--- src/rtl/clk_div_monitor_if.sv ---
// clk_div_monitor_if: divider-side inputs and status outputs of clk_div_monitor
// master: drives the divider observation and control inputs, reads status
// slave : the monitor itself
interface clk_div_monitor_if #(
    parameter int ERR_CNT_W = 8
);
    logic                 i_div_clk;
    logic [3:0]           i_div_ratio;
    logic                 i_clk_en;
    logic                 i_mon_en;
    logic                 i_err_clr;
    logic [4:0]           o_period;
    logic                 o_period_vld;
    logic                 o_lock;
    logic                 o_bypass;
    logic                 o_err;
    logic [ERR_CNT_W-1:0] o_err_cnt;
    modport master (
        output i_div_clk, i_div_ratio, i_clk_en, i_mon_en, i_err_clr,
        input  o_period, o_period_vld, o_lock, o_bypass, o_err, o_err_cnt
    );
    modport slave (
        input  i_div_clk, i_div_ratio, i_clk_en, i_mon_en, i_err_clr,
        output o_period, o_period_vld, o_lock, o_bypass, o_err, o_err_cnt
    );
endinterface

--- src/rtl/clk_div_monitor.sv ---
// clk_div_monitor: checks period and duty of the integer divider output against the programmed ratio
// i_ref_clk    : reference clock shared with the divider
// i_rst_n      : asynchronous active-low reset
// mon.i_*      : divided clock, ratio, divider enable, monitor enable, error clear
// mon.o_*      : last period + strobe, lock, bypass, sticky error, saturating error count
module clk_div_monitor #(
    parameter int LOCK_CNT  = 4,
    parameter int ERR_CNT_W = 8
) (
    input logic               i_ref_clk,
    input logic               i_rst_n,
    clk_div_monitor_if.slave  mon
);
    typedef enum logic [1:0] {IDLE, ALIGN, MEASURE} state_t;
    localparam logic [3:0]           LOCK     = 4'(LOCK_CNT);
    localparam logic [ERR_CNT_W-1:0] ECNT_ONE = 1;
    state_t               state_q, state_d;
    logic                 d1_q, d2_q, en_q, bypass_q;
    logic                 lock_q, lock_d, err_q, err_d, vld_q, vld_d;
    logic [3:0]           ratio_q, good_q, good_d;
    logic [4:0]           cnt_q, cnt_d, hi_q, hi_d, period_q, period_d;
    logic [ERR_CNT_W-1:0] ecnt_q, ecnt_d;
    logic                 rise, bypass, cfg_chg, timeout, pass, err_ev;
    logic [4:0]           two_n, half_lo, half_hi;
    assign rise    = d1_q & ~d2_q;
    assign bypass  = ~mon.i_clk_en | (mon.i_div_ratio < 4'd2);
    assign cfg_chg = (mon.i_div_ratio != ratio_q) | (mon.i_clk_en != en_q);
    assign two_n   = {mon.i_div_ratio, 1'b0};
    assign half_lo = {2'b0, mon.i_div_ratio[3:1]};
    assign half_hi = half_lo + {4'b0, mon.i_div_ratio[0]};
    // odd ratios may split high/low either way round
    assign pass    = (cnt_q == {1'b0, mon.i_div_ratio}) & ((hi_q == half_lo) | (hi_q == half_hi));
    // cnt_q counts cycles since the last rise, so it doubles as the stuck-output watchdog
    assign timeout = ~rise & (cnt_q >= two_n);
    always_comb begin
        state_d  = state_q;
        cnt_d    = (cnt_q != 5'd31) ? cnt_q + 5'd1 : cnt_q;
        hi_d     = (d1_q && hi_q != 5'd31) ? hi_q + 5'd1 : hi_q;
        good_d   = good_q;
        lock_d   = lock_q;
        vld_d    = 1'b0;
        period_d = period_q;
        err_ev   = 1'b0;
        if (~mon.i_mon_en | bypass) begin
            state_d = IDLE;
            cnt_d   = '0;
            hi_d    = '0;
            good_d  = '0;
            lock_d  = 1'b0;
        end else if (state_q == IDLE) begin
            state_d = ALIGN;
            cnt_d   = '0;
            hi_d    = '0;
        end else if (cfg_chg) begin
            state_d = ALIGN;
            cnt_d   = '0;
            hi_d    = '0;
            good_d  = '0;
            lock_d  = 1'b0;
        end else if (timeout) begin
            err_ev  = 1'b1;
            state_d = ALIGN;
            cnt_d   = '0;
            hi_d    = '0;
            good_d  = '0;
            lock_d  = 1'b0;
        end else if (rise) begin
            state_d = MEASURE;
            cnt_d   = 5'd1;
            hi_d    = 5'd1;
            if (state_q == ALIGN) begin
                good_d = '0;
            end else begin
                vld_d    = 1'b1;
                period_d = cnt_q;
                if (pass) begin
                    good_d = (good_q == LOCK) ? good_q : good_q + 4'd1;
                    lock_d = lock_q | (good_d == LOCK);
                end else begin
                    err_ev = 1'b1;
                    good_d = '0;
                    lock_d = 1'b0;
                end
            end
        end
        err_d  = err_ev | (err_q & ~mon.i_err_clr);
        // an error in the clear cycle wins and restarts the count at one
        ecnt_d = err_ev ? (mon.i_err_clr ? ECNT_ONE : (&ecnt_q ? ecnt_q : ecnt_q + ECNT_ONE))
                        : (mon.i_err_clr ? '0 : ecnt_q);
    end
    always_ff @(posedge i_ref_clk or negedge i_rst_n) begin
        if (!i_rst_n) begin
            state_q  <= IDLE;
            d1_q     <= 1'b0;
            d2_q     <= 1'b0;
            en_q     <= 1'b0;
            ratio_q  <= '0;
            bypass_q <= 1'b0;
            cnt_q    <= '0;
            hi_q     <= '0;
            good_q   <= '0;
            lock_q   <= 1'b0;
            vld_q    <= 1'b0;
            period_q <= '0;
            err_q    <= 1'b0;
            ecnt_q   <= '0;
        end else begin
            state_q  <= state_d;
            d1_q     <= mon.i_div_clk;
            d2_q     <= d1_q;
            en_q     <= mon.i_clk_en;
            ratio_q  <= mon.i_div_ratio;
            bypass_q <= bypass;
            cnt_q    <= cnt_d;
            hi_q     <= hi_d;
            good_q   <= good_d;
            lock_q   <= lock_d;
            vld_q    <= vld_d;
            period_q <= period_d;
            err_q    <= err_d;
            ecnt_q   <= ecnt_d;
        end
    end
    assign mon.o_period     = period_q;
    assign mon.o_period_vld = vld_q;
    assign mon.o_lock       = lock_q;
    assign mon.o_bypass     = bypass_q;
    assign mon.o_err        = err_q;
    assign mon.o_err_cnt    = ecnt_q;
endmodule

--- src/flat_wrapper.sv ---
// flat-port wrapper written by rule: the top's interface ports become plain ports
module clk_div_monitor_flat 
#(
    parameter int LOCK_CNT  = 4,
    parameter int ERR_CNT_W = 8
)
  (i_ref_clk, i_rst_n, mon_i_div_clk, mon_i_div_ratio, mon_i_clk_en, mon_i_mon_en, mon_i_err_clr, mon_o_period, mon_o_period_vld, mon_o_lock, mon_o_bypass, mon_o_err, mon_o_err_cnt);
  clk_div_monitor_if #(.ERR_CNT_W(ERR_CNT_W)) mon_i ();
  input logic i_ref_clk;
  input logic i_rst_n;
  input wire logic [$bits(mon_i.i_div_clk)-1:0] mon_i_div_clk;
  input wire logic [$bits(mon_i.i_div_ratio)-1:0] mon_i_div_ratio;
  input wire logic [$bits(mon_i.i_clk_en)-1:0] mon_i_clk_en;
  input wire logic [$bits(mon_i.i_mon_en)-1:0] mon_i_mon_en;
  input wire logic [$bits(mon_i.i_err_clr)-1:0] mon_i_err_clr;
  output wire logic [$bits(mon_i.o_period)-1:0] mon_o_period;
  output wire logic [$bits(mon_i.o_period_vld)-1:0] mon_o_period_vld;
  output wire logic [$bits(mon_i.o_lock)-1:0] mon_o_lock;
  output wire logic [$bits(mon_i.o_bypass)-1:0] mon_o_bypass;
  output wire logic [$bits(mon_i.o_err)-1:0] mon_o_err;
  output wire logic [$bits(mon_i.o_err_cnt)-1:0] mon_o_err_cnt;
  assign mon_i.i_div_clk = mon_i_div_clk;
  assign mon_i.i_div_ratio = mon_i_div_ratio;
  assign mon_i.i_clk_en = mon_i_clk_en;
  assign mon_i.i_mon_en = mon_i_mon_en;
  assign mon_i.i_err_clr = mon_i_err_clr;
  assign mon_o_period = mon_i.o_period;
  assign mon_o_period_vld = mon_i.o_period_vld;
  assign mon_o_lock = mon_i.o_lock;
  assign mon_o_bypass = mon_i.o_bypass;
  assign mon_o_err = mon_i.o_err;
  assign mon_o_err_cnt = mon_i.o_err_cnt;
  clk_div_monitor #(.LOCK_CNT(LOCK_CNT), .ERR_CNT_W(ERR_CNT_W)) u_core (.i_ref_clk(i_ref_clk), .i_rst_n(i_rst_n), .mon(mon_i));
endmodule
--- config.mk ---
export PLATFORM = ihp-sg13g2
export DESIGN_NAME = clk_div_monitor_flat
export DESIGN_NICKNAME = d
export VERILOG_FILES = /design/src/rtl/clk_div_monitor_if.sv /design/src/rtl/clk_div_monitor.sv /design/src/flat_wrapper.sv
export SDC_FILE = /design/constraint.sdc
export NUM_CORES = 1
export LEC_CHECK = 0
export ABC_AREA = 1
export ABC_CLOCK_PERIOD_IN_PS = 2700
export BUFFER_PORTS_ARGS = -buffer_cell sg13g2_buf_2
export CAP_MARGIN = 40
export CORE_MARGIN = 24
export CORE_UTILIZATION = 30
export DETAILED_ROUTE_END_ITERATION = 12
export GPL_ROUTABILITY_DRIVEN = 0
export PLACE_DENSITY = 0.44
export SLEW_MARGIN = 40
export SYNTH_ARGS = -nofsm -noshare
export SYNTH_HDL_FRONTEND = slang
export SYNTH_SLANG_ARGS = --single-unit
--- constraint.sdc ---
create_clock -name i_ref_clk -period 2.7 [get_ports i_ref_clk]
set_input_delay 0.27 -clock i_ref_clk [delete_from_list [all_inputs] [get_ports i_ref_clk]]
set_output_delay 0.27 -clock i_ref_clk [all_outputs]
set_load 0.02 [all_outputs]
==> results.sh, run 1 <==
export IMPL_min_from="mon_i_div_clk"
export IMPL_cp_start_kind="flop"
export IMPL_grt_pass1_vias=1882
export IMPL_status="complete, no violations"
export IMPL_die_y_microns=162.1
export IMPL_critical_path_slowest_cell="buf_1"
export IMPL_final_seq_area_sq_um=1960
export IMPL_nFillCells=843
export IMPL_yosysTopAreaCell="dfrbpq_1"
export IMPL_hold_end="u_core.d1_q"
export IMPL_num_rows=29
export IMPL_max_stage_delay_ns=0.19
export IMPL_fin_ws_ns=1.336
export IMPL_skew_ns=0.004713
export IMPL_dp_hpwl_mm=5.414
export IMPL_synth_comb_area_leader="simple AND/OR/NAND/NOR gates"
export IMPL_wl_metal3_mm=3.425
export IMPL_antenna_found_initial=0
export IMPL_dr_wl_metal4_microns=33
export IMPL_power_density_nw_per_um2=258.4
export IMPL_r2r_start="u_core.ratio_q[0]"
export IMPL_grtUsageTotal_pct=4.025
export IMPL_vdd_drop_max_uv=1654
export IMPL_synth_compound_area_share_pct=7.197
export IMPL_whs_ns=0.1204
export IMPL_drt_metal2_wl_mm=3.543
export IMPL_dr_pass1_iters=4
export IMPL_final_nets=315
export IMPL_min_delay_path_depth=1
export IMPL_synth_area_top_cells="dfrbpq_1 (50%), nand2_1 (9.3%), nor2_1 (5.8%)"
export IMPL_finalNonFillerCells=303
export IMPL_drtIter0Drc=68
export IMPL_post_synth_top_count_cell="nand2_1"
export IMPL_initial_utilization_pct=31.33
export IMPL_final_hold_violation_count=0
export IMPL_cp_end_kind="flop"
export IMPL_ant_nets=0
export IMPL_multi_input_area_sq_um=1709
export IMPL_finalCritPeriodShare_pct=50.53
export IMPL_die_x_microns=162.1
export IMPL_crit_chain="inv_1 > a22oi_1 > nand3_1 > nand2b_2 > nor3_2 > nand2_2 > nor2b_2 > buf_1 > nand2_1 > o21ai_1"
export IMPL_routedWlPerCell_microns=23.11
export IMPL_ys_seq_area_share_pct=50.16
export IMPL_clk_pin_slew_ns=0.04
export IMPL_grt_ovfl_total=0
export IMPL_post_dp_cell_area_sq_um=4169
export IMPL_worstReg2RegEnd="u_core.mon.o_period[0]"
export IMPL_period_minus_slack_ns=1.364
export IMPL_totalNegativeSetupSlack_ns=0
export IMPL_ys_warn_count=1
export IMPL_final_core_util_pct=34.48
export IMPL_slew_headroom_pct=89.05
export IMPL_dp_cells=294
export IMPL_num_vias=1703
export IMPL_cp_arrival_ns=1.47
export IMPL_synth_top_area_share_pct=50.16
export IMPL_clockBufferDepth=2
export IMPL_drc=0
export IMPL_postCtsResizedCells=0
export IMPL_synthToLayoutAreaGrowth_pct=10.08
export IMPL_netlist_area_sq_um=3906
export IMPL_cts_hold_buffers=0
export IMPL_die_area_sq_um=26280
export IMPL_worstSetupPathType="flop to flop"
export IMPL_ctsRootBufferMaster="buf_4"
export IMPL_postSynthCellCount=262
export IMPL_synth_main_ff_cell="dfrbpq_1"
export IMPL_synthSimpleGateAreaFrac_pct=31.35
export IMPL_maxCapViolCount=0
export IMPL_drive_gt1_share_pct=21.12
export IMPL_cts_buffers=9
export IMPL_grt_start_max_net_pins=9
export IMPL_required_ns=2.80
export IMPL_r2r_setup_slack_ns=1.34
export IMPL_muxShareOfSynthArea_pct=0
export IMPL_hp_class="input port to flop"
export IMPL_grt_pass1_wl_mm=11.58
export IMPL_cts_sinks=40
export IMPL_power_total_mw=1.111
export IMPL_taps=0
export IMPL_worstMarginPinSlew_ns=0.2746
export IMPL_dr_max_layer_used="Metal4"
export IMPL_synth_nets=272
export IMPL_fmax_mhz=733.0
export IMPL_synth_top_cells_by_count="nand2_1 (50), dfrbpq_1 (40), nor2_1 (31)"
export IMPL_setup_violations=0
export IMPL_tritoncts="done"
export IMPL_viasPerCell=5.620
export IMPL_syn_avg_cell_area_sq_um=14.91
export IMPL_drv_slew=0
export IMPL_worstPathMaxFanout=8
export IMPL_rsz0062_at_grt="false"
export IMPL_ios=27
export IMPL_power_leakage_nw=519.7
export IMPL_drv_fanout=0
export IMPL_clock_latency_ns=0.23
export IMPL_cts_setup_buffers=0
export IMPL_ff2ff_path_depth=10
export IMPL_final_area_sq_um=4300
export IMPL_drt_wl_total_mm=7.002
export IMPL_synth_xor_area_share_pct=5.202
export IMPL_n_antenna_cell=0
export IMPL_synth_cell_types=28
export IMPL_port_buffers=26
export IMPL_dpl_worst_slack_ns=1.118
export IMPL_coreArea_sq_um=12470
export IMPL_synth_seq_cells=40
export IMPL_h_tree_depth=3
==> worst max-delay path, delay by kind of cell (launching register included) <==
family | cells | cell delay, ns
AO/OA/AOI/OAI | 2 | 0.12
buffers and inverters | 2 | 0.23
flip-flops | 1 | 0.18
AND/OR/NAND/NOR | 6 | 0.70
==> how the worst max path moves through the flow <==
stage	from	to	slack (ns)	cells after the start
3_5_place_dp	mon_i_div_ratio[1]	u_core.mon.o_period[0]	1.12	10
3_3_place_gp	mon_i_div_ratio[1]	u_core.mon.o_period[0]	1.13	10
5_1_grt	u_core.cnt_q[2]	u_core.mon.o_err_cnt[5]	1.16	12
6_report	u_core.ratio_q[0]	u_core.mon.o_period[0]	1.34	10
4_1_cts	u_core.ratio_q[0]	u_core.mon.o_period[0]	1.32	10
2_1_floorplan	mon_i_clk_en	u_core.mon.o_period[4]	1.54	10
==> kinds of logic after synthesis <==
group           Yosys count
xor+xnor                 14
buf+inv                  37
flops                    40
compound gates           30
simple gates            141
==> metal layers <==
layer | track usage [%] | up-vias
Metal1 | - | 949
Metal2 | 9.346 | 746
Metal3 | 6.989 | 8
Metal4 | 0 | 0
Metal5 | 0 | -
==> cell usage in the layout, fill, tap and decap left out, types with 4 or more instances in the layout <==
cell / n
inv_1: 28
buf_2: 26
dfrbpq_1: 40
xnor2_1: 5
a21oi_1: 13
xor2_1: 9
buf_4: 9
inv_2: 6
buf_1: 8
nand3_1: 17
nor2_1: 31
nor3_1: 10
nand2_2: 8
nand2_1: 50
nor2b_2: 4
nand2b_1: 4
o21ai_1: 13
==> final cells by class <==
type                    instances  area share [%]
flip-flops and latches         40           45.57
inverters                      35           4.810
multi-input cells             185           39.75
repair buffers                 34           6.835
clock buffers                   9           3.038
==> report_power, final <==
group / internal, mW / switching (mW)
registers: 0.795 / 0.00257
logic: 0.0196 / 0.0356
clock network: 0.122 / 0.136
==> registers in the layout, indices dropped and copies added (netlist names), 2 cells and up <==
signal and flops:
u_core.cnt_q 5, u_core.mon.o_period 5, u_core.mon.o_err_cnt 8, u_core.state_q 2, u_core.ratio_q 4, u_core.hi_q 5, u_core.good_q 4
Power figures use the tool's default switching activity.
==> run 2: changes to the inputs <==
--- a/config.mk
+++ b/config.mk
@@ -6,14 +6,14 @@
 export NUM_CORES = 1
 export LEC_CHECK = 0
 export ABC_AREA = 1
-export ABC_CLOCK_PERIOD_IN_PS = 2700
+export ABC_CLOCK_PERIOD_IN_PS = 1100
 export BUFFER_PORTS_ARGS = -buffer_cell sg13g2_buf_2
 export CAP_MARGIN = 40
 export CORE_MARGIN = 24
 export CORE_UTILIZATION = 30
 export DETAILED_ROUTE_END_ITERATION = 12
 export GPL_ROUTABILITY_DRIVEN = 0
-export PLACE_DENSITY = 0.44
+export PLACE_DENSITY = 0.46
 export SLEW_MARGIN = 40
 export SYNTH_ARGS = -nofsm -noshare
 export SYNTH_HDL_FRONTEND = slang
==> constraint.sdc (replaced) <==
create_clock -name i_ref_clk -period 1.1 [get_ports i_ref_clk]
set_input_delay 0.11 -clock i_ref_clk [delete_from_list [all_inputs] [get_ports i_ref_clk]]
set_output_delay 0.11 -clock i_ref_clk [all_outputs]
set_load 0.02 [all_outputs]
==> run 2 against run 1 <==
Compared with the run above: the run now ends with negative setup slack unresolved; core utilization up 6.5 points; setup slack worse by 1.4 ns; sequential share of layout area shrank 7.0 points; clock power grew to 2.8 times the previous value; register-to-register slack lost 1.4 ns; via count grew 13%; cell area grew 19%; combinational power increased to 3.3 times the previous value; total power rose to 2.6 times the previous value; sequential power is 150% higher; critical path type unchanged.
==> results.sh, run 2 (synthesized netlist as in run 1, its figures left out) <==
export IMPL_worstMarginPinSlew_ns=0.2373
export IMPL_status="finished, violations left"
export IMPL_final_nets=378
export IMPL_die_y_microns=162.1
export IMPL_maxCapViolCount=0
export IMPL_clockBufferDepth=2
export IMPL_mostFrequentLayoutCell="buf_1"
export IMPL_port_buffers=26
export IMPL_initial_utilization_pct=31.33
export IMPL_grt_start_max_net_pins=9
export IMPL_grt_pass1_vias=2159
export IMPL_cts_sinks=40
export IMPL_setup_violations=25
export IMPL_grt_ovfl_total=0
export IMPL_h_tree_depth=3
export IMPL_min_delay_path_depth=2
export IMPL_nFillCells=810
export IMPL_final_core_util_pct=40.96
export IMPL_hp_class="input port to flop"
export IMPL_rsz0062_at_grt="true"
export IMPL_worstSetupPathType="flop to flop"
export IMPL_cts_buffers=9
export IMPL_die_area_sq_um=26280
export IMPL_viasPerCell=5.137
export IMPL_drv_slew=0
export IMPL_taps=0
export IMPL_finalNonFillerCells=373
export IMPL_skew_ns=0.007625
export IMPL_min_from="mon_i_clk_en"
export IMPL_num_rows=29
export IMPL_ios=27
export IMPL_drtIter0Drc=51
export IMPL_largest_register_ffs=8
export IMPL_drive_gt1_share_pct=32.44
export IMPL_power_density_nw_per_um2=561.8
export IMPL_die_x_microns=162.1
export IMPL_vdd_drop_max_uv=8957
export IMPL_hold_end="u_core.en_q"
export IMPL_ant_nets=0
export IMPL_grtUsageTotal_pct=4.293
export IMPL_finalCritPeriodShare_pct=105.6
export IMPL_drc=0
export IMPL_dp_hpwl_mm=5.714
export IMPL_dr_pass1_iters=4
export IMPL_violations="negative setup slack"
export IMPL_tritoncts="done"
export IMPL_routedWlPerCell_microns=20.31
export IMPL_n_antenna_cell=0
export IMPL_slew_headroom_pct=90.54
export IMPL_clk_pin_slew_ns=0.05
export IMPL_drv_fanout=0
export IMPL_r2r_start="u_core.ratio_q[0]"
export IMPL_layout_common_cells="buf_1 (57), nand2_1 (40), buf_2 (36)"
export IMPL_totalNegativeSetupSlack_ns=-0.7560
export IMPL_worstReg2RegEnd="u_core.mon.o_err_cnt[0]"
export IMPL_dp_cells=345
export IMPL_period_minus_slack_ns=1.162
export IMPL_synthToLayoutAreaGrowth_pct=30.75
export IMPL_cp_arrival_ns=1.28
export IMPL_cp_end_kind="flop"
export IMPL_final_hold_violation_count=0
export IMPL_ctsRootBufferMaster="buf_4"
export IMPL_worstPathMaxFanout=4
export IMPL_fin_ws_ns=-0.06199
export IMPL_grt_pass1_wl_mm=12.79
export IMPL_required_ns=1.22
export IMPL_cp_start_kind="flop"
export IMPL_power_leakage_nw=481.8
export IMPL_r2r_setup_slack_ns=-0.06
export IMPL_num_vias=1916
export IMPL_coreArea_sq_um=12470
export IMPL_fmax_mhz=860.6
export IMPL_drt_wl_total_mm=7.576
export IMPL_clock_latency_ns=0.23
export IMPL_antenna_found_initial=0
export IMPL_ff2ff_path_depth=10
-- run 2: cell count changes in the layout (fill, tap and decap cells not counted), sizes merged --
| cell | before | now |
|---|---|---|
| buf | 43 | 110 |
| dlygate4sd3 | 0 | 3 |
-- run 2: how the worst max path moves through the flow --
stage	to	cells after the start	start
after floorplan	u_core.mon.o_err_cnt[4]	10	u_core.mon.o_err_cnt[1]
final	u_core.mon.o_err_cnt[0]	10	u_core.ratio_q[0]
after global routing	u_core.hi_q[3]	9	u_core.ratio_q[0]
after CTS	u_core.good_q[0]	9	u_core.ratio_q[0]
after global placement	u_core.mon.o_err_cnt[0]	11	mon_i_div_ratio[1]
after detailed placement	u_core.mon.o_err_cnt[3]	11	mon_i_div_ratio[1]
-- run 2: where the power goes --
part / switching [mW] / internal [mW]
combinational: 0.101 / 0.0815
sequential: 0.00557 / 1.95
clock: 0.358 / 0.372
-- run 2: area by class of cell --
class | count | area [sq um] | area share [%]
sequential | 40 | 1972 | 38.61
clock buffer | 16 | 181.4 | 3.552
inverter | 35 | 223.2 | 4.369
multi-input combinational | 185 | 1822 | 35.67
timing repair buffer | 97 | 909.0 | 17.80
-- run 2: worst max-delay path, stage by stage (launching register included) --
cell and delay, ns:
dfrbpq_1 0.19, inv_2 0.04, a22oi_1 0.07, nand3_1 0.07, nand2b_2 0.15, buf_1 0.10
nor3_2 0.09, buf_2 0.11, and2_2 0.14, o21ai_1 0.06, nand2_1 0.04
-- run 2: metrics by stage --
| stage | setup slack (ns) | total power [mW] | area, sq um | hold slack (ns) |
|---|---|---|---|---|
| 2_1_floorplan | 0.007971 | 2.052 | 3915 | 0.1422 |
| 3_3_place_gp | -0.1668 | 2.146 | 4632 | 0.1965 |
| 3_5_place_dp | -0.1891 | 2.145 | 4632 | 0.1995 |
| 4_1_cts | -0.07200 | 2.897 | 5035 | 0.001859 |
| 5_1_grt | -0.1787 | 2.990 | 5108 | 0.02702 |
| 6_report | -0.06199 | 2.869 | 5108 | 0.05132 |
-- run 2: repair_timing --
item | CTS | global route
pin swaps | 10 | 14
hold buffers | 2 | 1
setup endpoints to repair | 30 | 31
setup buffers | 7 | 2
resized for setup | 30 | 15
hold endpoints to repair | 2 | 1
-- run 2: layer usage --
| metal | wire, microns | global-route usage, % |
|---|---|---|
| Metal2 | 3853 | 9.950 |
| Metal3 | 3678 | 7.470 |
| Metal4 | 43 | 0 |
| Metal5 | 0 | 0 |
==> run 3: changes to the inputs <==
--- a/config.mk
+++ b/config.mk
@@ -5,15 +5,15 @@
 export SDC_FILE = /design/constraint.sdc
 export NUM_CORES = 1
 export LEC_CHECK = 0
-export ABC_AREA = 1
 export ABC_CLOCK_PERIOD_IN_PS = 1100
 export BUFFER_PORTS_ARGS = -buffer_cell sg13g2_buf_2
 export CAP_MARGIN = 40
 export CORE_MARGIN = 24
-export CORE_UTILIZATION = 30
+export CORE_UTILIZATION = 37
+export CTS_CLUSTER_SIZE = 6
 export DETAILED_ROUTE_END_ITERATION = 12
 export GPL_ROUTABILITY_DRIVEN = 0
-export PLACE_DENSITY = 0.46
+export PLACE_DENSITY = 0.55
 export SLEW_MARGIN = 40
 export SYNTH_ARGS = -nofsm -noshare
 export SYNTH_HDL_FRONTEND = slang
==> run 3 against run 2 <==
Compared with the run above: the flow still finishes with violations (negative setup slack); routed wire length up 5.7%; clock-buffer cell count unchanged; setup slack worse by 0.18 ns; sequential share of layout area down 0.27 points; core utilization up 10 points; clock skew down 0.0022 ns; synthesized cell count down 13%; global-route usage up 0.77 points; die area down 14%; clock power down 2%; critical path depth down 1; via count up 4.7%; critical path type unchanged; critical endpoint is now u_core.mon.o_err_cnt[5]; largest cell class unchanged; largest power group unchanged.
==> results.sh, run 3 <==
export IMPL_fin_ws_ns=-0.2399
export IMPL_vdd_drop_max_uv=6720
export IMPL_worstPathMaxFanout=4
export IMPL_grtUsageTotal_pct=5.061
export IMPL_cts_buffers=9
export IMPL_synth_nets=237
export IMPL_postSynthCellCount=227
export IMPL_setup_violations=29
export IMPL_ys_seq_area_share_pct=50.42
export IMPL_grt_pass1_vias=2045
export IMPL_grt_pass1_wl_mm=12.64
export IMPL_initial_utilization_pct=38.68
export IMPL_hp_class="input port to flop"
export IMPL_h_tree_depth=3
export IMPL_ctsRootBufferMaster="buf_4"
export IMPL_die_y_microns=150.5
export IMPL_post_synth_top_count_cell="dfrbpq_1"
export IMPL_drv_fanout=0
export IMPL_cp_start_kind="flop"
export IMPL_die_x_microns=150.5
export IMPL_drt_wl_total_mm=8.009
export IMPL_dr_wl_metal4_microns=143
export IMPL_final_nets=365
export IMPL_tritoncts="done"
export IMPL_ant_nets=0
export IMPL_worstReg2RegEnd="u_core.mon.o_err_cnt[5]"
export IMPL_fmax_mhz=746.3
export IMPL_slew_headroom_pct=87.35
export IMPL_power_density_nw_per_um2=560.3
export IMPL_cp_top_family="simple AND/OR/NAND/NOR gates"
export IMPL_violations="negative setup slack"
export IMPL_mostFrequentLayoutCell="buf_1"
export IMPL_final_hold_violation_count=0
export IMPL_drc=0
export IMPL_drive_gt1_share_pct=21.11
export IMPL_taps=0
export IMPL_finalCritPeriodShare_pct=121.8
export IMPL_syn_avg_cell_area_sq_um=17.12
export IMPL_final_core_util_pct=51.05
export IMPL_routedWlPerCell_microns=22.25
export IMPL_synth_top_area_share_pct=50.42
export IMPL_status="finished, violations left"
export IMPL_synth_cell_types=33
export IMPL_grt_start_max_net_pins=9
export IMPL_synth_top_cells_by_count="dfrbpq_1 (40), nand2_1 (20), nor2_1 (19)"
export IMPL_drv_slew=0
export IMPL_cp_arrival_ns=1.45
export IMPL_drt_metal2_wl_mm=4.412
export IMPL_cts_sinks=40
export IMPL_clock_latency_ns=0.23
export IMPL_period_minus_slack_ns=1.340
export IMPL_clk_pin_slew_ns=0.05
export IMPL_num_vias=2006
export IMPL_power_total_mw=2.874
export IMPL_largest_register_ffs=8
export IMPL_port_buffers=26
export IMPL_dr_pass1_iters=4
export IMPL_worstSetupPathType="flop to flop"
export IMPL_n_antenna_cell=0
export IMPL_ys_warn_count=1
export IMPL_synth_area_top_cells="dfrbpq_1 (50%), o21ai_1 (4.0%), a21oi_1 (3.7%)"
export IMPL_maxCapViolCount=0
export IMPL_cp_buffers_inverters=3
export IMPL_power_leakage_nw=330.4
export IMPL_yosysTopAreaCell="dfrbpq_1"
export IMPL_max_stage_delay_ns=0.21
export IMPL_min_delay_path_depth=1
export IMPL_worstMarginPinSlew_ns=0.3173
export IMPL_skew_ns=0.005455
export IMPL_cp_end_kind="flop"
export IMPL_crit_chain="nor2b_1 > a221oi_1 > buf_2 > a221oi_1 > buf_2 > buf_1 > nand4_1 > or3_1 > a21oi_1"
export IMPL_synth_seq_cells=40
export IMPL_r2r_start="u_core.cnt_q[2]"
export IMPL_startpoint="u_core.cnt_q[2]"
export IMPL_num_rows=26
export IMPL_netlist_area_sq_um=3886
export IMPL_synthToLayoutAreaGrowth_pct=31.98
export IMPL_min_from="mon_i_div_ratio[1]"
export IMPL_synth_main_ff_cell="dfrbpq_1"
export IMPL_hold_end="u_core.ratio_q[1]"
export IMPL_coreArea_sq_um=10050
export IMPL_viasPerCell=5.572
export IMPL_ff2ff_path_depth=9
export IMPL_rsz0062_at_grt="true"
export IMPL_clockBufferDepth=2
export IMPL_r2r_setup_slack_ns=-0.24
export IMPL_layout_common_cells="buf_1 (80), buf_2 (40), dfrbpq_1 (36)"
export IMPL_antenna_found_initial=0
export IMPL_dp_hpwl_mm=6.051
export IMPL_grt_ovfl_total=0
export IMPL_die_area_sq_um=22650
export IMPL_critical_path_slowest_cell="dfrbpq_2"
export IMPL_drtIter0Drc=116
export IMPL_wl_metal3_mm=3.453
export IMPL_required_ns=1.21
export IMPL_ios=27
-- run 3: cell types whose count changed in the layout (fill, tap and decap cells not counted), moves of 6 or more --
| cell | previous run | this run |
|---|---|---|
| buf_1 | 57 | 80 |
| nand2_1 | 40 | 17 |
| inv_1 | 23 | 4 |
| nand2_2 | 18 | 3 |
| nor2_2 | 13 | 3 |
| inv_2 | 9 | 1 |
| nand2b_1 | 4 | 12 |
| nand3_1 | 17 | 10 |
| mux2_1 | 0 | 6 |
| nand4_1 | 2 | 8 |
| or3_1 | 0 | 6 |
-- run 3: how the worst max path moves through the flow --
stage	end	slack, ns	cells past startpoint
CTS	u_core.mon.o_err_cnt[2]	-0.20	10
global placement	u_core.mon.o_err_cnt[0]	-0.29	11
floorplan	u_core.mon.o_err_cnt[3]	-0.08	7
finish	u_core.mon.o_err_cnt[5]	-0.24	9
global route	u_core.mon.o_err_cnt[2]	-0.36	10
detailed placement	u_core.mon.o_err_cnt[0]	-0.29	11
-- run 3: worst register-to-register path: cells and delay by family, from the launching register on --
family	cells	stage delay [ns]
flops	1	0.21
simple gates	3	0.41
buf+inv	3	0.31
compound gates	3	0.28
-- run 3: what timing repair did --
action,in CTS,in global routing
pin swaps,19,13
hold endpoints to repair,3,0
cloned,0,0
setup buffers,13,5
hold buffers,3,0
resized for setup,9,8
setup endpoints to repair,29,30
-- run 3: kinds of logic (layout without fill, tap and decap cells) --
family	count (synthesis)	count (layout)	synth area share [%]
XOR/XNOR	16	16	5.976
buffers and inverters	11	144	2.615
AO/OA/AOI/OAI	44	44	11.25
flip-flops	40	40	50.42
multiplexers	6	6	2.801
AND/OR/NAND/NOR	110	110	26.94
-- run 3: cell type report --
| class | count | area [sq um] |
|---|---|---|
| inverters | 6 | 39.92 |
| repair buffers | 122 | 1056 |
| clock buffers | 16 | 181.4 |
| fillers | 595 | 4919 |
| flip-flops and latches | 40 | 1967 |
| multi-input cells | 176 | 1885 |
-- run 3: metal layers --
layer / track usage (%) / up-vias / share of wire (%)
Metal1: - / 1101 / -
Metal2: 12.74 / 875 / 55
Metal4: 0.1029 / 0 / 1.8
Metal3: 7.958 / 30 / 43
Metal5: 0 / - / 0
-- run 3: through the flow --
step                      TNS [ns]  setup WS (ns)  cell area [sq um]  hold slack, ns  instances
after global routing        -7.206        -0.3585               5129        0.008727        360
final                       -4.458        -0.2399               5129         0.02993        360
after detailed placement    -6.014        -0.2891               4716          0.2033        327
after global placement      -6.127        -0.2850               4716          0.2018        327
after floorplan            -0.6938       -0.08126               3901          0.1422        227
after CTS                   -3.975        -0.1963               5060         0.02173        358
-- run 3: report_power, final --
| group | switching (mW) | internal, mW | total, mW |
|---|---|---|---|
| clock | 0.347 | 0.371 | 0.718 |
| combinational | 0.0985 | 0.0849 | 0.183 |
| sequential | 0.00454 | 1.97 | 1.97 |
| total | 0.450 | 2.42 | 2.87 |
